**src/rtl/sum_block_accumulator.sv**
```systemverilog
// sum_block_accumulator: sums blocks of NUM_SAMPLES adder results and presents total/min/max/overflow per block
//   clk, rst_n          : rising-edge clock, asynchronous active-low reset
//   clear               : synchronous abort of the current block, back to IDLE
//   in_valid/in_ready   : handshake for in_data (unsigned IN_W-bit sum)
//   out_valid/out_ready : handshake for the result beat, held until accepted
//   out_sum             : saturating block total (ACC_W bits)
//   out_min/out_max     : smallest/largest sum seen in the block
//   out_ovf             : total saturated at some point in the block
//   sample_cnt          : sums accepted so far in the current block
module sum_block_accumulator #(
    parameter int IN_W        = 33,
    parameter int ACC_W       = 40,
    parameter int NUM_SAMPLES = 10,
    parameter int CNT_W       = 8
) (
    input  logic             clk,
    input  logic             rst_n,
    input  logic             clear,
    input  logic             in_valid,
    output logic             in_ready,
    input  logic [IN_W-1:0]  in_data,
    output logic             out_valid,
    input  logic             out_ready,
    output logic [ACC_W-1:0] out_sum,
    output logic [IN_W-1:0]  out_min,
    output logic [IN_W-1:0]  out_max,
    output logic             out_ovf,
    output logic [CNT_W-1:0] sample_cnt
);
    typedef enum logic [1:0] {IDLE, ACCUM, DONE} state_t;
    state_t state, state_nx;
    logic [ACC_W-1:0] acc, acc_nx;
    logic [ACC_W:0]   sum_w;
    logic [IN_W-1:0]  mn, mx, mn_nx, mx_nx;
    logic [CNT_W-1:0] cnt_inc;
    logic             ovf, sat, accept, last, restart;
    // ready/valid are pure state decodes; rst_n gating keeps in_ready low during reset
    assign in_ready  = rst_n && (state != DONE);
    assign out_valid = (state == DONE);
    assign accept    = in_valid && in_ready;
    // one extra bit captures the carry out of the accumulator
    assign sum_w   = {1'b0, acc} + {{(ACC_W + 1 - IN_W){1'b0}}, in_data};
    assign sat     = sum_w[ACC_W] || ovf;
    assign acc_nx  = sat ? '1 : sum_w[ACC_W-1:0];
    assign mn_nx   = (in_data < mn) ? in_data : mn;
    assign mx_nx   = (in_data > mx) ? in_data : mx;
    assign cnt_inc = sample_cnt + 1'b1;
    assign last    = (cnt_inc == CNT_W'(NUM_SAMPLES));
    // accumulators re-initialise on abort or when the result beat is taken
    assign restart = clear || (out_valid && out_ready);
    always_comb begin
        state_nx = state;
        if (clear)
            state_nx = IDLE;
        else if (state == DONE)
            state_nx = out_ready ? IDLE : DONE;
        else if (accept)
            state_nx = last ? DONE : ACCUM;
    end
    always_ff @(posedge clk or negedge rst_n) begin
        if (!rst_n) begin
            state      <= IDLE;
            acc        <= '0;
            mn         <= '1;
            mx         <= '0;
            ovf        <= 1'b0;
            sample_cnt <= '0;
            out_sum    <= '0;
            out_min    <= '0;
            out_max    <= '0;
            out_ovf    <= 1'b0;
        end else begin
            state <= state_nx;
            if (restart) begin
                acc        <= '0;
                mn         <= '1;
                mx         <= '0;
                ovf        <= 1'b0;
                sample_cnt <= '0;
            end else if (accept) begin
                acc        <= acc_nx;
                mn         <= mn_nx;
                mx         <= mx_nx;
                ovf        <= sat;
                sample_cnt <= cnt_inc;
                // the result registers include the closing sample's contribution
                if (last) begin
                    out_sum <= acc_nx;
                    out_min <= mn_nx;
                    out_max <= mx_nx;
                    out_ovf <= sat;
                end
            end
        end
    end
endmodule

```
**config.mk**
```make
export PLATFORM = ihp-sg13g2
export DESIGN_NAME = sum_block_accumulator
export DESIGN_NICKNAME = d
export VERILOG_FILES = /design/src/rtl/sum_block_accumulator.sv
export SDC_FILE = /design/constraint.sdc
export NUM_CORES = 1
export LEC_CHECK = 0
export ABC_CLOCK_PERIOD_IN_PS = 7000
export BUFFER_PORTS_ARGS = -buffer_cell sg13g2_buf_2
export CAP_MARGIN = 5
export CORE_ASPECT_RATIO = 0.5
export CORE_MARGIN = 22
export CORE_UTILIZATION = 45
export CTS_CLUSTER_DIAMETER = 200
export DETAILED_ROUTE_END_ITERATION = 8
export MAX_ROUTING_LAYER = Metal4
export SLEW_MARGIN = 5
export SYNTH_ARGS = -nofsm -noshare
export SYNTH_HDL_FRONTEND = slang
export SYNTH_SLANG_ARGS = --single-unit
```
**constraint.sdc**
```tcl
create_clock -name clk -period 7 [get_ports clk]
set_clock_uncertainty 0.2 [all_clocks]
set_input_delay 1.4 -clock clk [delete_from_list [all_inputs] [get_ports clk]]
set_output_delay 1.4 -clock clk [all_outputs]
set_load 0.1 [all_outputs]
```
Word-level counts from Yosys, hierarchy flattened

Index checks and enable logic that the tools add are counted.

Bits in registers: 224
Bits in latches: 0
RAM bits: 0
Bits in read-only memories: 0
Input bits: 38
Output and inout port bits: 117
Word-level logic and storage cells: 44
Memories kept: 0

Add/subtract/negate cells: 2
Multiply operators: 0
Divide/modulo/power cells: 0
Order comparisons: 2
Eq/ne operators: 3
Shift-type cells: 0
Multiplexer cells: 18
Bitwise gates (word level): 1
Reduce and logical (&&, ||, !) cells: 8

Operator list:

| operator                                                         | number |
|---|---|
| 33-bit two-way mux                                               | 6 |
| 40-bit two-way mux                                               | 3 |
| 40-bit by 33-bit adder with 41-bit output                        | 1 |
| 33-bit > comparator                                              | 1 |
| 33-bit < comparator                                              | 1 |
| 8-bit two-way mux                                                | 2 |
| 2-bit two-way mux                                                | 5 |
| 8-bit by 1-bit adder with 8-bit output (second input constant)   | 1 |
| 8-bit by 4-bit == test with 1-bit output (second input constant) | 1 |
| 1-bit logical AND                                                | 3 |
| 3-bit AND reduction                                              | 1 |
| 3-bit nonzero test                                               | 1 |
| 2-bit == test (second input constant)                            | 1 |
| 1-bit logical OR                                                 | 2 |
| 1-bit two-way mux                                                | 2 |
| 2-bit inequality test (second input constant)                    | 1 |
| 2-bit nonzero test                                               | 1 |
| 1-bit inverter                                                   | 1 |

Logic depth before layout (Yosys ltp)

Depth in word-level cells: 6
Gate-level depth with buffers: 16
Depth with buffers taken out: 10

Worst setup path before layout

OpenSTA, ideal clock, no wires.

Path kind: input port to output port
Start point: input port rst_n
End point: output port in_ready
Arrival time: 1,749 ps
Setup slack: 3,651 ps
Cell stages on the path: 1
Buffers on the path: 0
Cells stage by stage: and2_1

Cells in the longest elaborated chain, start to end: 1

RTL lines:

| what               | line | text |
|---|---|---|
| start: declaration | 17   | `input logic rst_n,` |
| 1-bit logical AND  | 38   | `assign in_ready = rst_n && (state != DONE);` |
| end: declaration   | 20   | `output logic in_ready,` |

Every way passes these cells.

Final worst setup path

Start point: input port in_data[19]
End point: register mx[8]

Cells in the longest elaborated chain, start to end: 4

RTL lines:

| what                   | line | text |
|---|---|---|
| start: declaration     | 21   | `input logic [IN_W-1:0] in_data,` |
| 33-bit > comparator    | 46   | `assign mx_nx = (in_data > mx) ? in_data : mx;` |
| 33-bit two-way mux     | 46   |  |
| 33-bit two-way mux     | 80   | `end else if (accept) begin` |
| 33-bit two-way mux     | 74   | `if (restart) begin` |
| end signal: assignment | 83   | `mx <= mx_nx;` |
| end: declaration       | 34   | `logic [IN_W-1:0] mn, mx, mn_nx, mx_nx;` |

Every way passes these cells. The select of a mux whose other input is x is not followed.
A chain may end at the register's enable or synchronous reset.

==> impl_metrics.csv <==
group,metric,value,unit
run_status,status,"finished clean",
clock_tree,cts.sinks,224,
synth,yosysSeqAreaShare,40.6,%
synth,synth_comb_area_leader,"simple AND/OR/NAND/NOR gates",
synth,syn_inst,1766,
drt,first_pass_iters,5,
final_layout,synthToLayoutAreaGrowth,6.79,%
placed_design,place_congestion,0.616,
synth,yosysUniqueCellTypes,36,
pwr,ir_drop,0.00204,V
timing,slew_viol_final,0,
synth,synth_xor_area_share,6.33,%
timing,drv_fanout,0,
global_routing,grt_pass1_wl,94000,microns
timing,relSlewSlack,72.1,%
clock_tree,cts_tree,"built",
critical_path,required,6.93,ns
timing,setup_viol,0,
clock_tree,cts-resized-gates,0,
clock_tree,worstSkewPairLatency,0.26,ns
timing,fin_crit_sh,59.4,%
clock_tree,cts-root-buf,"buf_16",
floorplanning,dieHeight,217,microns
placed_design,dp_hpwl,49600,microns
drt,wl,62300,microns
synth,yosys.area.top_type,"dfrbpq_1",
clock_tree,cts_setup_buffers,0,
synth,syn_area,0.0271,sq mm
timing,rsz0062_at_grt,"no",
drt,via_per_inst,6.74,
final_layout,stdcell_area,0.0289,sq mm
timing,timing.fmax,0.241,GHz
global_routing,grt_overflow,0,
synth,synth_area_per_cell,15.3,sq um
timing,fin_hold_ws,0.0801,ns
critical_path,r2r_start,"acc[12]$_DFFE_PN0P_",
synth,yosys_most_used_dff,"dfrbpq_1",
critical_path,startpoint_type,"input pin",
clock_tree,ctsHtreeMaxLevel,2,
global_routing,grt.busiest_layer,"Metal2",
final_layout,num_antenna_cells,0,
synth,synthTopCellsByArea,"dfrbpq_1 (41%), o21ai_1 (6.0%), mux2_1 (5.9%)",
final_layout,multiInputGateArea,0.0131,sq mm
hold_path,min_from,"out_min[22]$_DFFE_PN0P_",
critical_path,worstPathArrival,4.08,ns
drt,vias,13000,
drt,drtAntennaViolNets,0,
global_routing,grt_start_max_net_pins,9,
clock_tree,cts_inserted_buffers,33,
floorplanning,die_area,0.0849,sq mm
critical_path,critPathKind,"input pin to flop",
final_layout,final_cells,1930,
clock_tree,cts.hold.buffers_added,0,
floorplanning,tap_cells,0,
clock_tree,clkTransAtPathRegs,0.03,ns
timing,worstMarginPinSlew,0.699,ns
global_routing,grt_util_metal3,15.7,%
synth,ys_ff_latch,224,
drt,drc,0,
global_routing,grt_pass1_vias,13300,
drt,wl_metal2,31600,microns
synth,yosysTopAreaCellShare,40.6,%
synth,synth_compound_area_share,17.1,%
drt,drt_iter0_drc,567,
final_layout,layout_commonest_cell,"dfrbpq_1",
global_routing,grt_antenna_before_repair,0,
flow_run,maxCapViolCount,0,
global_routing,track_usage,12.8,%
floorplanning,start_util,45.9,%
final_layout,final_nets,1970,
placed_design,numPlacedInstances,1897,
timing,finalCriticalPeriod,4.15,ns
critical_path,cp-startpoint,"in_data[19]",
synth,synthMuxAreaShare,5.90,%
synth,syn_nets,1804,
global_routing,metal2_usage,22.0,%
floorplanning,num_rows,45,
drt,metal3_length,28900,microns
final_layout,fill_cells,3469,
placed_design,place_ws,2.65,ns
clock_tree,clk_path_buf_depth,3,
pwr,leakage,2020,nW
timing,fin_ws,2.85,ns
placed_design,placed_area,0.0274,sq mm
critical_path,critPathMaxFanout,8,
synth,synthSimpleGateAreaFrac,19.0,%
floorplanning,num_io_pins,155,
floorplanning,core_area,0.0589,sq mm
synth,ys_warn_count,1,
global_routing,grtUsagemetal4,0.0298,%
timing,tns,0,ns
floorplanning,die_w,391,microns
timing,finalHoldViolations,0,
critical_path,cp-end-kind,"flop",
final_layout,drive_gt1_share,11.2,%
final_layout,final_cell_mix,"dfrbpq_1 (224), buf_1 (193), o21ai_1 (180), buf_2 (154), nor2_1 (144)",
final_layout,seq_area,0.0110,sq mm
drt,wl_metal4,1830,microns
placed_design,io_buffers,154,
hold_path,hp-class,"flop to flop",
pwr,pwr_density_cell,112,mW/mm^2
drt,wl_per_cell,32.3,microns
## worst paths after layout
kind                                             endpoint  slack [ns]  depth (start not counted)
worst max-delay path                    mx[8]$_DFFE_PN0P_        2.85                         17
worst min register to register    out_min[22]$_DFFE_PN0P_        0.08                          2
worst max register to register        acc[23]$_DFFE_PN0P_        4.04                         13
worst min-delay path              out_min[22]$_DFFE_PN0P_        0.08                          2
max in group asynchronous              mn[25]$_DFFE_PN1P_        3.81                          8
min in group asynchronous       sample_cnt[1]$_DFFE_PN0P_        1.21                          1
## layout make-up
| class | count | share of cell area [%] |
|---|---|---|
| clock buffer | 33 | 5.18 |
| inverter | 104 | 1.96 |
| multi-input combinational | 1222 | 45.2 |
| sequential | 224 | 38.0 |
| timing repair buffer | 347 | 9.68 |
## through the flow
stage	utilization [%]	total power [mW]
floorplan	-	2.09
global route	49.0	3.32
global placement	46.5	2.16
CTS	49.0	3.23
finish	49.0	3.23
detailed placement	46.5	2.16
## state kept, by name, summed over array words and instances (netlist names)
name        cells
mx             33
state           2
acc            40
out_max        33
out_min        33
mn             33
ovf             1
out_ovf         1
out_sum        40
sample_cnt      8
## synthesized netlist by cell type (27+ instances only)
cell type  count
xnor2_1       86
a21o_1        42
o21ai_1      180
nand2b_1      27
inv_1        104
or3_1         27
mux2_1        88
dfrbpq_1     224
buf_1        103
xor2_1        32
nand2_1      110
a22oi_1       44
nand3_1       31
a21oi_1      115
nor3_1        65
buf_8         30
nor2_1       144
a221oi_1      52
buf_2         54
and2_1        74
## layer usage
metal   share of wire [%]  vias to the layer above
Metal4                2.9                        0
Metal2                 51                     6174
Metal5                  0                        -
Metal1                  -                     6521
Metal3                 46                      308
## logic make-up after synthesis
| group | count (synthesis) |
|---|---|
| AND/OR/NAND/NOR | 571 |
| AO/OA/AOI/OAI | 445 |
| buffers and inverters | 320 |
| flip-flops | 224 |
| XOR/XNOR | 118 |
| multiplexers | 88 |
## worst max-delay path, stage by stage
cell and delay, ns:
buf_2 0.06, buf_1 0.16, buf_1 0.22, inv_1 0.17, nand2_1 0.08, and4_1 0.20
nand4_1 0.13, nor4_1 0.14, nand4_1 0.18, o21ai_1 0.09, buf_1 0.25, buf_1 0.20
buf_1 0.19, buf_1 0.24, buf_1 0.19, o21ai_1 0.09, a21oi_1 0.09
## power breakdown
part	total [mW]	internal, mW	switching [mW]
Clock	1.07	0.686	0.382
Combinational	0.361	0.134	0.227
Sequential	1.80	1.77	0.0309
Total	3.23	2.59	0.640
(Power assumes the default switching activity.)
